==> src/rtl/dbf_ch_zone_apod_pkg.sv <==
// Shared defaults and state encoding for the DBF zone-focused apodised receive channel.
package dbf_ch_zone_apod_pkg;

  localparam int DEF_INPUT_WD = 14;
  localparam int DEF_APO_WD   = 16;
  localparam int DEF_OUT_WD   = 32;
  localparam int DEF_DLY_WD   = 8;
  localparam int DEF_ZONE_AW  = 6;
  localparam int DEF_ZONE_LEN = 64;
  localparam int DEF_SHIFT    = 15;

  typedef enum logic {
    IDLE = 1'b0,
    RUN  = 1'b1
  } state_e;

endpackage

==> src/rtl/dbf_ch_zone_apod_delay_line.sv <==
// Circular sample RAM with offset read, zero-delay bypass and fill-count gating.
module dbf_delay_line #(
  parameter int DW = 14,
  parameter int AW = 8
) (
  input  logic          clk,
  input  logic          rst_n,
  input  logic          clear_i,
  input  logic          we_i,
  input  logic [DW-1:0] din_i,
  input  logic [AW-1:0] dly_i,
  output logic [DW-1:0] dout_o
);

  localparam logic [AW:0] FILL_FULL = {1'b1, {AW{1'b0}}};

  logic [DW-1:0] mem [2**AW];
  logic [AW-1:0] wr_ptr_q, wr_ptr_d;
  logic [AW:0]   fill_q, fill_d;
  logic [AW-1:0] rd_addr;

  always_comb begin
    wr_ptr_d = wr_ptr_q;
    fill_d   = fill_q;
    if (clear_i) begin
      wr_ptr_d = '0;
      fill_d   = '0;
    end else if (we_i) begin
      wr_ptr_d = wr_ptr_q + 1'b1;
      if (fill_q != FILL_FULL) begin
        fill_d = fill_q + 1'b1;
      end
    end
  end

  always_ff @(posedge clk or negedge rst_n) begin
    if (!rst_n) begin
      wr_ptr_q <= '0;
      fill_q   <= '0;
    end else begin
      wr_ptr_q <= wr_ptr_d;
      fill_q   <= fill_d;
    end
  end

  always_ff @(posedge clk) begin
    if (we_i) begin
      mem[wr_ptr_q] <= din_i;
    end
  end

  assign rd_addr = wr_ptr_q - dly_i;

  // fill_q counts samples already stored, so a delay beyond it points at stale RAM
  always_comb begin
    if (dly_i == '0) begin
      dout_o = din_i;
    end else if (fill_q < {1'b0, dly_i}) begin
      dout_o = '0;
    end else begin
      dout_o = mem[rd_addr];
    end
  end

endmodule

==> src/rtl/dbf_ch_zone_apod.sv <==
// DBF receive channel: per-zone coarse delay, apodisation multiply, round and saturate.
module dbf_ch_zone_apod
  import dbf_ch_zone_apod_pkg::*;
#(
  parameter int INPUT_WD = DEF_INPUT_WD,
  parameter int APO_WD   = DEF_APO_WD,
  parameter int OUT_WD   = DEF_OUT_WD,
  parameter int DLY_WD   = DEF_DLY_WD,
  parameter int ZONE_AW  = DEF_ZONE_AW,
  parameter int ZONE_LEN = DEF_ZONE_LEN,
  parameter int SHIFT    = DEF_SHIFT
) (
  input  logic                       clk,
  input  logic                       rst_n,
  input  logic                       start,
  input  logic                       tx_en,
  input  logic signed [INPUT_WD-1:0] ch_in,
  input  logic signed [APO_WD-1:0]   apo_din,
  input  logic [ZONE_AW-1:0]         lut_addr,
  input  logic [DLY_WD-1:0]          lut_wdata,
  input  logic                       lut_we,
  output logic signed [INPUT_WD-1:0] cd_dout,
  output logic                       cd_dout_valid,
  output logic signed [OUT_WD-1:0]   dbf_dout,
  output logic                       dbf_dout_valid,
  output logic                       sat_flag
);

  localparam int PW     = INPUT_WD + APO_WD;
  localparam int EW     = (PW + 1 > OUT_WD) ? PW + 1 : OUT_WD;
  localparam int ZC_W   = (ZONE_LEN > 1) ? $clog2(ZONE_LEN) : 1;
  localparam int RND_SH = (SHIFT > 0) ? SHIFT - 1 : 0;

  localparam logic [ZC_W-1:0]    ZONE_LAST = ZC_W'(ZONE_LEN - 1);
  localparam logic [ZONE_AW-1:0] ZIDX_MAX  = {ZONE_AW{1'b1}};
  localparam logic signed [EW-1:0] RND =
    (SHIFT > 0) ? (EW'(1) << RND_SH) : '0;
  localparam logic signed [EW-1:0] SAT_MAX =
    {{(EW - OUT_WD + 1){1'b0}}, {(OUT_WD - 1){1'b1}}};
  localparam logic signed [EW-1:0] SAT_MIN =
    {{(EW - OUT_WD + 1){1'b1}}, {(OUT_WD - 1){1'b0}}};

  state_e state_q, state_d;
  logic   run_en, run_entry, lut_wr, sv;

  logic [DLY_WD-1:0]  lut_mem [2**ZONE_AW];
  logic [DLY_WD-1:0]  dly;
  logic [ZC_W-1:0]    zone_cnt_q, zone_cnt_d;
  logic [ZONE_AW-1:0] zone_idx_q, zone_idx_d;

  logic [INPUT_WD-1:0]        cd_rd;
  logic signed [INPUT_WD-1:0] cd_q;
  logic signed [APO_WD-1:0]   apo_q;
  logic signed [PW-1:0]       prod_q;
  logic signed [OUT_WD-1:0]   out_q, out_d;
  logic                       cd_v_q, prod_v_q, out_v_q, sat_q;
  logic signed [EW-1:0]       prod_ext, rounded, shifted;
  logic                       clamp;

  always_ff @(posedge clk or negedge rst_n) begin
    if (!rst_n) begin
      state_q <= IDLE;
    end else begin
      state_q <= state_d;
    end
  end

  always_comb begin
    state_d = state_q;
    case (state_q)
      IDLE:    if (start)  state_d = RUN;
      RUN:     if (!start) state_d = IDLE;
      default: state_d = IDLE;
    endcase
  end

  // Dropping start flushes the pipeline on the very next edge, so it gates sv too
  always_comb begin
    run_en    = (state_q == RUN) && start;
    run_entry = (state_q == IDLE) && start;
    lut_wr    = (state_q == IDLE) && lut_we;
    sv        = run_en && !tx_en;
  end

  always_ff @(posedge clk) begin
    if (lut_wr) begin
      lut_mem[lut_addr] <= lut_wdata;
    end
  end

  assign dly = lut_mem[zone_idx_q];

  always_comb begin
    zone_cnt_d = zone_cnt_q;
    zone_idx_d = zone_idx_q;
    if (run_entry) begin
      zone_cnt_d = '0;
      zone_idx_d = '0;
    end else if (sv) begin
      if (zone_cnt_q == ZONE_LAST) begin
        zone_cnt_d = '0;
        if (zone_idx_q != ZIDX_MAX) begin
          zone_idx_d = zone_idx_q + 1'b1;
        end
      end else begin
        zone_cnt_d = zone_cnt_q + 1'b1;
      end
    end
  end

  always_ff @(posedge clk or negedge rst_n) begin
    if (!rst_n) begin
      zone_cnt_q <= '0;
      zone_idx_q <= '0;
    end else begin
      zone_cnt_q <= zone_cnt_d;
      zone_idx_q <= zone_idx_d;
    end
  end

  dbf_delay_line #(
    .DW (INPUT_WD),
    .AW (DLY_WD)
  ) u_delay_line (
    .clk     (clk),
    .rst_n   (rst_n),
    .clear_i (run_entry),
    .we_i    (sv),
    .din_i   (ch_in),
    .dly_i   (dly),
    .dout_o  (cd_rd)
  );

  // Round half up, then clamp in a width wide enough that neither step can wrap
  always_comb begin
    prod_ext = EW'(prod_q);
    rounded  = prod_ext + RND;
    shifted  = rounded >>> SHIFT;
    clamp    = 1'b0;
    out_d    = shifted[OUT_WD-1:0];
    if (shifted > SAT_MAX) begin
      out_d = SAT_MAX[OUT_WD-1:0];
      clamp = 1'b1;
    end else if (shifted < SAT_MIN) begin
      out_d = SAT_MIN[OUT_WD-1:0];
      clamp = 1'b1;
    end
  end

  always_ff @(posedge clk or negedge rst_n) begin
    if (!rst_n) begin
      cd_v_q   <= 1'b0;
      prod_v_q <= 1'b0;
      out_v_q  <= 1'b0;
      cd_q     <= '0;
      apo_q    <= '0;
      prod_q   <= '0;
      out_q    <= '0;
    end else if (!run_en) begin
      cd_v_q   <= 1'b0;
      prod_v_q <= 1'b0;
      out_v_q  <= 1'b0;
    end else begin
      cd_v_q   <= sv;
      prod_v_q <= cd_v_q;
      out_v_q  <= prod_v_q;
      if (sv) begin
        cd_q  <= $signed(cd_rd);
        apo_q <= apo_din;
      end
      if (cd_v_q) begin
        prod_q <= PW'(cd_q) * PW'(apo_q);
      end
      if (prod_v_q) begin
        out_q <= out_d;
      end
    end
  end

  always_ff @(posedge clk or negedge rst_n) begin
    if (!rst_n) begin
      sat_q <= 1'b0;
    end else if (run_entry) begin
      sat_q <= 1'b0;
    end else if (run_en && prod_v_q && clamp) begin
      sat_q <= 1'b1;
    end
  end

  assign cd_dout        = cd_v_q ? cd_q : '0;
  assign cd_dout_valid  = cd_v_q;
  assign dbf_dout       = out_v_q ? out_q : '0;
  assign dbf_dout_valid = out_v_q;
  assign sat_flag       = sat_q;

endmodule

==> config.mk <==
export PLATFORM = ihp-sg13g2
export DESIGN_NAME = dbf_ch_zone_apod
export DESIGN_NICKNAME = d
export VERILOG_FILES = /design/src/rtl/dbf_ch_zone_apod_pkg.sv /design/src/rtl/dbf_ch_zone_apod_delay_line.sv /design/src/rtl/dbf_ch_zone_apod.sv
export SDC_FILE = /design/constraint.sdc
export NUM_CORES = 2
export LEC_CHECK = 0
export BUFFER_PORTS_ARGS = -buffer_cell sg13g2_buf_2
export CORE_AREA = 20 20 831 834
export CTS_BUF_LIST = sg13g2_buf_8
export CTS_CLUSTER_DIAMETER = 30
export DETAILED_ROUTE_END_ITERATION = 10
export DIE_AREA = 0 0 851 854
export GPL_TIMING_DRIVEN = 1
export PLACE_DENSITY = 0.78
export SKIP_CTS_REPAIR_TIMING = 1
export SLEW_MARGIN = 20
export SYNTH_ARGS = -nofsm -noshare
export SYNTH_HDL_FRONTEND = slang
export SYNTH_HIERARCHICAL = 1
export SYNTH_SLANG_ARGS = --single-unit
==> constraint.sdc <==
create_clock -name clk -period 4 [get_ports clk]
set_input_delay 0.6 -clock clk [delete_from_list [all_inputs] [get_ports clk]]
set_output_delay 0.6 -clock clk [all_outputs]
set_load 0.01 [all_outputs]
==> ihp-sg13g2_excerpts/config.mk <==
# From ihp-sg13g2/config.mk (excerpt)
# A value set with ?= is a default, which the design's own settings replace.
export DONT_USE_CELLS += \
sg13g2_lgcp_1 \
sg13g2_sighold \
sg13g2_slgcp_1 \
sg13g2_dfrbp_2
export IO_PLACER_V ?= Metal2
export IO_PLACER_H ?= Metal3
export MIN_ROUTING_LAYER    ?= Metal2
export MAX_ROUTING_LAYER    ?= Metal5
==> ihp-sg13g2_excerpts/tech.lef <==
# From ihp-sg13g2/lef/sg13g2_tech.lef (excerpt)
LAYER Metal2
  TYPE ROUTING ;
  DIRECTION VERTICAL ;
  PITCH 0.48 ;
  WIDTH 0.20 ;
END Metal2
LAYER Metal3
  TYPE ROUTING ;
  DIRECTION HORIZONTAL ;
  PITCH 0.42 ;
  WIDTH 0.20 ;
END Metal3
LAYER Metal4
  TYPE ROUTING ;
  DIRECTION VERTICAL ;
  PITCH 0.48 ;
  WIDTH 0.20 ;
END Metal4
LAYER Metal5
  TYPE ROUTING ;
  DIRECTION HORIZONTAL ;
  PITCH 0.42 ;
  WIDTH 0.20 ;
END Metal5
# From ihp-sg13g2/lef/sg13g2_stdcell.lef (excerpt)
SITE CoreSite
  CLASS CORE ;
  SIZE 0.48 BY 3.78 ;
END CoreSite
==> ihp-sg13g2_excerpts/setRC.tcl <==
# From ihp-sg13g2/setRC.tcl (excerpt)
# Resistance in kohm and capacitance in pF, per um of wire. Final timing uses extracted values instead.
set_layer_rc -layer Metal2 -resistance 2.53519E-03 -capacitance 1.69121E-04
set_layer_rc -layer Metal3 -resistance 1.54329E-03 -capacitance 1.82832E-04
set_layer_rc -layer Metal4 -resistance 6.31424E-04 -capacitance 1.66454E-04
set_layer_rc -layer Metal5 -resistance 6.84051E-04 -capacitance 8.57431E-05
set_wire_rc -signal -resistance 2.07259E-03 -capacitance 1.73072E-04
set_wire_rc -clock -resistance 2.48603E-03 -capacitance 1.44812E-04
==> ihp-sg13g2_excerpts/cells.lib <==
/* Excerpt of the cell library that the flow read, with its values unchanged. It holds, for a
   selection of cell families, the type with the most total area after synthesis. Some cells of the
   worst setup path after synthesis are included. Some of that path's arcs have their delay table,
   with only the index points near the path's slews and loads. Of an arc's conditions, only those
   that set its delay on the path are kept. Further tables are examples, with their first few index
   points only. Other cells, attributes and tables are omitted. */
/* ihp-sg13g2/lib/sg13g2_stdcell_typ_1p20V_25C.lib */
library (sg13g2_stdcell_typ_1p20V_25C) {
  delay_model : table_lookup;
  capacitive_load_unit (1,pf);
  leakage_power_unit : "1pW";
  time_unit : "1ns";
  voltage_unit : "1V";
  input_threshold_pct_fall : 50;
  input_threshold_pct_rise : 50;
  nom_temperature : 25;
  nom_voltage : 1.2;
  output_threshold_pct_fall : 50;
  output_threshold_pct_rise : 50;
  slew_lower_threshold_pct_fall : 20;
  slew_lower_threshold_pct_rise : 20;
  slew_upper_threshold_pct_fall : 80;
  slew_upper_threshold_pct_rise : 80;
  operating_conditions (sg13g2_stdcell_typ_1p20V_25C) {
    process : 1;
    temperature : 25;
    voltage : 1.2;
  }
  lu_table_template (TIMING_DELAY_7x7ds1) {
    variable_1 : input_net_transition;
    variable_2 : total_output_net_capacitance;
  }
  power_lut_template (passive_POWER_7x1ds1) {
    variable_1 : input_transition_time;
  }
  cell (sg13g2_a221oi_1) {
    area : 14.5152;
    pin (Y) {
      direction : "output";
      function : "!((A1*A2)+(B1*B2)+C1)";
      timing () {
        related_pin : "B2";
        timing_sense : negative_unate;
        timing_type : combinational;
        when : "(A1 * !A2 * B1 * !C1)";
        cell_rise (TIMING_DELAY_7x7ds1) {
          index_1 ("0.0186, 0.0966");
          index_2 ("0.001, 0.0234, 0.039");
          values ( \
            "0.107336, 0.3069, 0.444153", \
            "0.136267, 0.33759, 0.475176" \
          );
        }
      }
    }
    pin (A1) {
      direction : "input";
      capacitance : 0.00296655;
    }
    pin (A2) {
      direction : "input";
      capacitance : 0.00300247;
    }
    pin (B1) {
      direction : "input";
      capacitance : 0.00292453;
    }
    pin (B2) {
      direction : "input";
      capacitance : 0.00302059;
    }
    pin (C1) {
      direction : "input";
      capacitance : 0.0028559;
    }
  }
  cell (sg13g2_buf_1) {
    area : 7.2576;
    cell_leakage_power : 110.317;
    pin (X) {
      direction : "output";
      function : "A";
    }
    pin (A) {
      direction : "input";
      capacitance : 0.00226339;
    }
  }
  cell (sg13g2_buf_4) {
    area : 14.5152;
    pin (X) {
      direction : "output";
      function : "A";
      timing () {
        related_pin : "A";
        timing_sense : positive_unate;
        timing_type : combinational;
        cell_rise (TIMING_DELAY_7x7ds1) {
          index_1 ("0.0186, 0.0966, 0.174");
          index_2 ("0.001, 0.0936");
          values ( \
            "0.0708627, 0.146472", \
            "0.112562, 0.189354", \
            "0.142069, 0.221334" \
          );
        }
      }
    }
    pin (A) {
      direction : "input";
      capacitance : 0.00370215;
    }
  }
  cell (sg13g2_dfrbpq_1) {
    area : 48.9888;
    cell_leakage_power : 510.516;
    pin (Q) {
      direction : "output";
      function : "IQ";
      timing () {
        related_pin : "CLK";
        timing_sense : non_unate;
        timing_type : rising_edge;
        cell_rise (TIMING_DELAY_7x7ds1) {
          index_1 ("0.0186, 0.0966");
          index_2 ("0.001, 0.0234");
          values ( \
            "0.156312, 0.221556", \
            "0.193883, 0.259702" \
          );
        }
      }
    }
    pin (CLK) {
      direction : "input";
      capacitance : 0.00276968;
      internal_power () {
        rise_power (passive_POWER_7x1ds1) {
          index_1 ("0.0186, 0.0966, 0.174");
          values ( \
            "0.0110468, 0.0106605, 0.0106869" \
          );
        }
      }
    }
    pin (D) {
      direction : "input";
      capacitance : 0.00141962;
    }
    pin (RESET_B) {
      direction : "input";
      capacitance : 0.00508666;
    }
    ff (IQ,IQN) {
      clear : "RESET_B'";
      clocked_on : "CLK";
      next_state : "D";
    }
  }
  cell (sg13g2_mux2_1) {
    area : 18.144;
    cell_leakage_power : 246.339;
    pin (X) {
      direction : "output";
      function : "(!S*A0)+(S*A1)";
    }
    pin (A0) {
      direction : "input";
      capacitance : 0.00278055;
    }
    pin (A1) {
      direction : "input";
      capacitance : 0.00288461;
    }
    pin (S) {
      direction : "input";
      capacitance : 0.00505031;
    }
  }
  cell (sg13g2_nand2_1) {
    area : 7.2576;
    cell_leakage_power : 81.2456;
    pin (Y) {
      direction : "output";
      function : "!(A*B)";
    }
    pin (A) {
      direction : "input";
      capacitance : 0.00288593;
    }
    pin (B) {
      direction : "input";
      capacitance : 0.00297812;
    }
  }
  cell (sg13g2_nand2b_1) {
    area : 9.072;
    pin (Y) {
      direction : "output";
      function : "!(!A_N*B)";
      timing () {
        related_pin : "A_N";
        timing_sense : positive_unate;
        timing_type : combinational;
        cell_rise (TIMING_DELAY_7x7ds1) {
          index_1 ("0.0186, 0.0966, 0.174, 0.3294");
          index_2 ("0.001, 0.0234, 0.039");
          values ( \
            "0.0520899, 0.117563, 0.161084", \
            "0.0854411, 0.151485, 0.195193", \
            "0.106475, 0.173123, 0.216762", \
            "0.136113, 0.205001, 0.248552" \
          );
        }
      }
    }
    pin (A_N) {
      direction : "input";
      capacitance : 0.00224218;
    }
    pin (B) {
      direction : "input";
      capacitance : 0.00302537;
    }
  }
  cell (sg13g2_xnor2_1) {
    area : 14.5152;
    cell_leakage_power : 194.767;
    pin (Y) {
      direction : "output";
      function : "!(A^B)";
      timing () {
        related_pin : "A";
        timing_sense : positive_unate;
        timing_type : combinational;
        when : "B";
        cell_rise (TIMING_DELAY_7x7ds1) {
          index_1 ("0.0186, 0.0966, 0.174");
          index_2 ("0.001, 0.0234");
          values ( \
            "0.0729248, 0.140903", \
            "0.10391, 0.172873", \
            "0.125105, 0.195179" \
          );
        }
      }
      timing () {
        related_pin : "A";
        timing_sense : non_unate;
        timing_type : combinational;
        cell_rise (TIMING_DELAY_7x7ds1) {
          index_1 ("0.0186, 0.0966, 0.174");
          index_2 ("0.001, 0.0234, 0.039");
          values ( \
            "0.0543961, 0.186415, 0.276347", \
            "0.0819378, 0.218583, 0.308879", \
            "0.0990472, 0.246367, 0.337443" \
          );
        }
      }
    }
    pin (A) {
      direction : "input";
      capacitance : 0.00562179;
    }
    pin (B) {
      direction : "input";
      capacitance : 0.00508831;
    }
  }
}
; ---- Word level (Yosys, flattened, before mapping)
; Memories as Yosys holds them, arrays and structs flattened.
; Cells that the tools add are included.
[word_totals]
wordCells = 77
input_bits = 49
out_inout_bits = 49
mem_count = 2
mem_bits_rw = 4096
register_bits = 126
[mem_list]
columns = memory, depth, word_bits, rd, rd_ports_with_merged_regs, wr, line_no
row1 = u_delay_line.mem, 256, 14, 1, 0, 1, dbf_ch_zone_apod_delay_line.sv:17  ; logic [DW-1:0] mem [2**AW];
row2 = lut_mem, 64, 8, 1, 0, 1, dbf_ch_zone_apod.sv:46  ; logic [DLY_WD-1:0] lut_mem [2**ZONE_AW];
[op_classes]
n_reduce_logical = 18
order_cmp = 3
muxes = 30
multipliers = 1
addsub = 6
n_eq_ne = 3
bitwise_logic = 1
[ops]
columns = cell, n
row1 = two-way mux 32 bit, 3
row2 = two-way mux 14 bit, 3
row3 = two-way mux 6 bit, 7
row4 = greater-than comparator 16 x 32 -> 1 bit (second input constant), 1
row5 = < comparator 16 x 32 -> 1 bit (second input constant), 1
row6 = adder 30 x 16 -> 31 bit (second input constant), 1
row7 = multiplier 14 x 16 -> 30 bit, 1
row8 = two-way mux 9 bit, 3
row9 = two-way mux 8 bit, 2
row10 = adder 6 x 1 -> 6 bit (second input constant), 2
row11 = two-way mux 1 bit, 12
row12 = nonzero test 2 bit, 5
row13 = adder 9 x 1 -> 9 bit (second input constant), 1
row14 = < comparator 9 x 8 -> 1 bit, 1
row15 = inequality test 9 bit (second input constant), 1
row16 = adder 8 x 1 -> 8 bit (second input constant), 1
row17 = logical NOT 8 bit, 1
row18 = AND reduction 2 bit, 4
row19 = subtractor 8 bit, 1
row20 = == test 6 bit (second input constant), 1
row21 = logical AND 1 bit, 6
row22 = inequality test 6 bit (second input constant), 1
row23 = AND reduction 3 bit, 1
row24 = logical NOT 1 bit, 1
row25 = NOT 1 bit, 1

; ---- Depth between registers and ports, before layout
[depth]
ltp_word = 7
ltp_mapped = 39
mapped_depth_nobuf = 28

; ---- Hierarchy
; Netlist, hierarchy kept.
[modules_own_cells]
columns = mod, cells_each, n_inst, area_each_um2, seq_area_each_um2
row1 = dbf_delay_line, 10849, 1, 302493.4, 176408.7
row2 = dbf_ch_zone_apod, 3941, 1, 71180.4, 28952.4

; ---- Worst setup path after synthesis
; Ideal clock, no wire load.
[synth_timing]
path_type = register to register
from = reg cd_q[10]
to = reg prod_q[29]
setup_slack_ns = -0.275
synth_period_minus_slack_ns = 4.275
t_required_ns = 3.874
arrival_ns = 4.149
stages_incl_launch_ff = 36
path_buffers = 7
setup_ns = 0.126
path_cell_list = dfrbpq_1 -> buf_4 -> buf_8 -> nand2_1 -> xor2_1 -> xor2_1 -> xnor2_1 -> buf_1 -> xnor2_1 -> buf_8 -> xnor2_1 -> xnor2_1 -> xor2_1 -> xnor2_1 -> xnor2_1 -> xnor2_1 -> a221oi_1 -> a221oi_1 -> buf_2 -> nor4_2 -> a221oi_1 -> buf_4 -> a221oi_1 -> o21ai_1 -> a22oi_1 -> nand3_1 -> a21o_1 -> a221oi_1 -> nand2b_1 -> nand3_1 -> buf_4 -> xnor2_1 -> o21ai_1 -> a221oi_1 -> xnor2_1 -> o21ai_1
[synth_between]
elab_chain_cells = 1
[synth_rtl]
columns = item, line_no
row1 = start: declaration, dbf_ch_zone_apod.sv:52  ; logic signed [INPUT_WD-1:0] cd_q;
row2 = start signal: assignment, dbf_ch_zone_apod.sv:168  ; cd_q <= $signed(cd_rd);
row3 = multiplier 14 x 16 -> 30 bit, dbf_ch_zone_apod.sv:172  ; prod_q <= PW'(cd_q) * PW'(apo_q);
row4 = end signal: assignment, dbf_ch_zone_apod.sv:172
row5 = end: declaration, dbf_ch_zone_apod.sv:54  ; logic signed [PW-1:0] prod_q;
; No other way between the ends.
; A chain may end at the register's enable or synchronous reset.

; ---- Final worst setup path
[layout_timing]
from = reg cd_q[1]
to = reg prod_q[29]
; The elaborated chain is that of the path after synthesis.

; ---- Cells and area after synthesis, for the excerpt's cell types
[synth_cell_usage]
columns = cell_type, n, area_um2
row1 = dfrbpq_1, 4192, 205361.0
row2 = mux2_1, 4226, 76676.5
row3 = buf_1, 1153, 8368.0
row4 = xnor2_1, 346, 5022.3
row5 = nand2_1, 553, 4013.5
row6 = buf_4, 178, 2583.7
row7 = a221oi_1, 151, 2191.8
row8 = nand2b_1, 72, 653.2
row9 = other types (33), 3919, 68803.8
row10 = all cells, 14790, 373673.8

; ---- Cell delays on the worst setup path before layout
; Ideal clock, no wire load.
[synth_path_start]
path_type = register to register
launch_clock_arrival_ns = 0.0000
[synth_arcs]
columns = cell_type, arc, edges, in_slew_ns, fanout, load_cap_pF, cell_delay_ns, t_out_ns
row1 = dfrbpq_1, CLK -> Q, rise -> rise, 0.0000, 1, 0.0039, 0.1557, 0.1557
row2 = buf_4, A -> X, rise -> rise, 0.0281, 5, 0.0209, 0.0922, 0.2479
row3 = buf_8, A -> X, rise -> rise, 0.0384, 10, 0.0351, 0.0788, 0.3267
row4 = nand2_1, A -> Y, rise -> fall, 0.0317, 1, 0.0057, 0.0542, 0.3810
row5 = xor2_1, A -> X, fall -> rise, 0.0465, 2, 0.0103, 0.1246, 0.5055
row6 = xor2_1, B -> X, rise -> rise, 0.1139, 2, 0.0081, 0.1523, 0.6579
row7 = xnor2_1, B -> Y, rise -> rise, 0.0988, 1, 0.0023, 0.1049, 0.7628
row8 = buf_1, A -> X, rise -> rise, 0.0627, 6, 0.0228, 0.1329, 0.8956
row9 = xnor2_1, B -> Y, rise -> rise, 0.1017, 1, 0.0087, 0.1254, 1.0211
row10 = buf_8, A -> X, rise -> rise, 0.1115, 7, 0.0237, 0.1075, 1.1286
row11 = xnor2_1, A -> Y, rise -> rise, 0.0296, 3, 0.0153, 0.1430, 1.2716
row12 = xnor2_1, B -> Y, rise -> rise, 0.1600, 1, 0.0052, 0.1308, 1.4024
row13 = [... 12 more ...], --, --, --, --, --, --, --
row14 = a22oi_1, B1 -> Y, fall -> rise, 0.0569, 3, 0.0124, 0.1405, 3.0037
row15 = nand3_1, C -> Y, rise -> fall, 0.1448, 2, 0.0088, 0.1443, 3.1480
row16 = a21o_1, A2 -> X, fall -> fall, 0.1090, 1, 0.0028, 0.1405, 3.2884
row17 = a221oi_1, C1 -> Y, fall -> rise, 0.0278, 1, 0.0023, 0.0737, 3.3621
row18 = nand2b_1, A_N -> Y, rise -> rise, 0.0995, 1, 0.0031, 0.0925, 3.4546
row19 = nand3_1, B -> Y, rise -> fall, 0.0388, 1, 0.0036, 0.0756, 3.5303
row20 = buf_4, A -> X, fall -> fall, 0.0633, 4, 0.0162, 0.0945, 3.6248
row21 = xnor2_1, A -> Y, fall -> rise, 0.0289, 2, 0.0092, 0.1065, 3.7313
row22 = o21ai_1, A2 -> Y, rise -> fall, 0.1135, 1, 0.0030, 0.0749, 3.8062
row23 = a221oi_1, B2 -> Y, fall -> rise, 0.0528, 1, 0.0056, 0.1616, 3.9678
row24 = xnor2_1, A -> Y, rise -> rise, 0.1408, 1, 0.0035, 0.1239, 4.0917
row25 = o21ai_1, A2 -> Y, rise -> fall, 0.0711, 1, 0.0014, 0.0569, 4.1487
[synth_capture]
arrival_ns = 4.1487
t_required_ns = 3.8740
setup_slack_ns = -0.2747

==> results_dict.tcl <==
set metrics [dict create \
    cts_max_level 8 \
    path_class "reg -> reg" \
    arrival_ns 5.17 \
    syn_inst 14790 \
    wirelength_um 798000 \
    vias_per_cell 6.07 \
    p_leak_nw 15600 \
    critPathMaxFanout 8 \
    r2r_end "prod_q[29]" \
    synthTopCellsByArea "dfrbpq_1 (55%), mux2_1 (21%), mux4_1 (11%)" \
    slowest_stage "nand4_1" \
    setup_ws_ns -0.626 \
    die-area_mm2 0.727 \
    reg2reg_slack_ns -0.63 \
    r2r-start "cd_q[1]" \
    final_antenna_net_count 0 \
    place_congestion 0.497 \
    final_nets 21857 \
    maxCapViolations 0 \
    route.detailed.drc 0 \
    antenna_found_initial 11 \
    grt_pass1_wl_um 1160000 \
    synth_area_mm2 0.374 \
    worstMarginPinSlew_ns 0.895 \
    min_from "lut_wdata[7]" \
    holdCritPathClass "in -> reg" \
    ioPinCount 98 \
    clk_pin_slew_ns 0.02 \
    final_util_pct 71.1 \
    fp-row-count 214 \
    fin_worst_skew_ns 0.0225 \
    powerDensity_mw_per_mm2 304 \
    setup_viol 17 \
    wl_metal4_um 36200 \
    min_period_ns 4.63 \
    hold_slack_ns 0.212 \
    rsz0062_at_grt "true" \
    avgSynthCellArea_um2 25.3 \
    synth-seq-cells 4192 \
    initial_core_util_pct 57.0 \
    wl_per_cell_um 35.1 \
    critPathCaptureType "register" \
    reg2regPathDepth 34 \
    grt_max_degree 17 \
    synth_most_common_cell "mux2_1" \
    top_layer "Metal5" \
    synth_top_area_cell "dfrbpq_1" \
    cts_buffer_depth 5 \
    die_h_um 854 \
    grt_pass1_vias 145630 \
    synth_top_area_share_pct 55.0 \
    die_w_um 851 \
    cts_buffers 1421 \
    dp_hpwl_um 588000 \
    violations "fanout limit, setup timing" \
    io_buffers 97 \
    worst_setup_path_start_kind "register" \
    tap_cells 0 \
    status "complete, but fails checks" \
    holdPathStages 2 \
    syn2layout_area_growth_pct 24.8 \
    cts_tree "done" \
    fill_cells 25697 \
    yosys-top-cells-count "mux2_1 (4226), dfrbpq_1 (4192), buf_1 (1153)" \
    track_usage_pct 13.6 \
    initialDrtViolationCount 7787 \
    slew_headroom_pct 64.3 \
    synthFlopType "dfrbpq_1" \
    ys_warn_count 4 \
    wl_metal3_um 351000 \
    drive_gt1_share_pct 14.7 \
    wl_metal2_um 408000 \
    ys_types 41 \
    max-vdd-ir-drop_mv 29.2 \
    core_mm2 0.656 \
    drv_fanout 5 \
    fmax_ghz 0.216 \
    dr.pass1.iters 6 \
    cp_common_cell "xnor2_1" \
    required_ns 4.54 \
    final_hold_viol_count 0 \
    grt-ovfl-total 0 \
    worstSkewPairLatency_ns 0.67 \
    slew_viol_final 0 \
    clockRootBuffer "buf_8" \
    clock-sinks 4192 \
    vias 137920 \
    min_period_over_period_pct 116 \
    slowest_delay_ns 0.30 \
    ys_seq_area_share_pct 55.0 \
    worst_hold_path.endpoint "lut_mem[43][7]" \
]
-- kinds of logic after synthesis --
family                 share of synthesized area, %
AO/OA/AOI/OAI                                  3.07
other                                       0.00388
buffers and inverters                          4.68
flip-flops                                     55.0
XOR/XNOR                                       1.86
AND/OR/NAND/NOR                                4.08
multiplexers                                   31.3
-- layer usage --
layer   vias to the layer above  GRT usage, %
Metal5                        -         0.145
Metal4                       97         0.827
Metal3                     3593          22.1
Metal2                    65014          32.4
Metal1                    69216             -
-- worst max-delay path by stage --
stage / start / end / slack [ns] / cells past startpoint
2_1_floorplan: cd_q[10] / prod_q[29] / -0.17 / 35
5_1_grt: cd_q[0] / prod_q[29] / -1.04 / 34
6_report: cd_q[1] / prod_q[29] / -0.63 / 34
3_5_place_dp: cd_q[5] / prod_q[29] / -0.75 / 32
4_1_cts: cd_q[5] / prod_q[29] / -0.75 / 32
3_3_place_gp: apo_q[2] / prod_q[29] / -0.66 / 32
-- through the flow --
step | cell area (um^2) | instances | setup TNS [ns] | power [mW] | setup slack (ns)
3_5_place_dp | 418000 | 20234 | -7.54 | 91.6 | -0.753
4_1_cts | 463000 | 22551 | -8.46 | 140 | -0.755
2_1_floorplan | 403000 | 18884 | -0.169 | 81.0 | -0.169
5_1_grt | 466000 | 22708 | -8.92 | 147 | -1.04
6_report | 466000 | 22716 | -2.87 | 142 | -0.626
3_3_place_gp | 418000 | 20230 | -5.76 | 91.0 | -0.659
-- final cells by class --
| cell class | count | area [um^2] | area share, % |
|---|---|---|---|
| Antenna cell | 14 | 76.2 | 0.0163 |
| Inverter | 69 | 388 | 0.0833 |
| Clock inverter | 561 | 3930 | 0.843 |
| Multi-Input combinational cell | 8656 | 151000 | 32.4 |
| Timing Repair Buffer | 3372 | 34000 | 7.30 |
| Tie cell | 4096 | 29700 | 6.38 |
| Sequential cell | 4192 | 205000 | 44.1 |
| Clock buffer | 1756 | 41400 | 8.88 |
-- layout by cell type (no fill, tap or decap), types with 19 or more instances in the layout --
cell type,n
a221oi_1,151
a21oi_2,27
and3_1,27
inv_4,81
mux4_1,1062
dlygate4sd3_1,22
mux2_1,4211
dfrbpq_1,4173
nor2b_1,70
o21ai_1,316
buf_4,250
buf_8,2044
xnor2_1,346
or2_1,47
a22oi_1,337
dfrbpq_2,19
nor3_1,37
xor2_1,133
tiehi,4096
inv_2,226
nand4_1,114
nand3_1,276
a21o_1,64
or3_1,21
buf_16,48
and2_1,75
buf_1,2207
buf_2,557
nand2b_1,70
nand2_2,29
inv_1,320
nor2_1,434
nand2_1,525
a21oi_1,184
-- where the power goes --
| part | internal [mW] | total (mW) | switching [mW] |
|---|---|---|---|
| Clock | 32.8 | 48.8 | 16.0 |
| Combinational | 17.1 | 34.7 | 17.6 |
| Sequential | 57.9 | 58.2 | 0.360 |
| Total | 108 | 142 | 34.0 |
-- registers in the layout, indices dropped and copies added (netlist names), 6 cells and up --
name / count
u_delay_line/mem: 3584
zone_cnt_q: 6
out_q: 16
apo_q: 16
u_delay_line/fill_q: 9
lut_mem: 512
cd_q: 14
prod_q: 16
zone_idx_q: 6
u_delay_line/wr_ptr_q: 8
-- critical path, delay by kind of cell, from the launching register on --
| kind | cells | cell delay (ns) |
|---|---|---|
| compound gates | 15 | 1.70 |
| xor+xnor | 7 | 1.01 |
| simple gates | 6 | 0.90 |
| buf+inv | 6 | 0.72 |
| flops | 1 | 0.19 |
(Power assumes the default switching activity.)
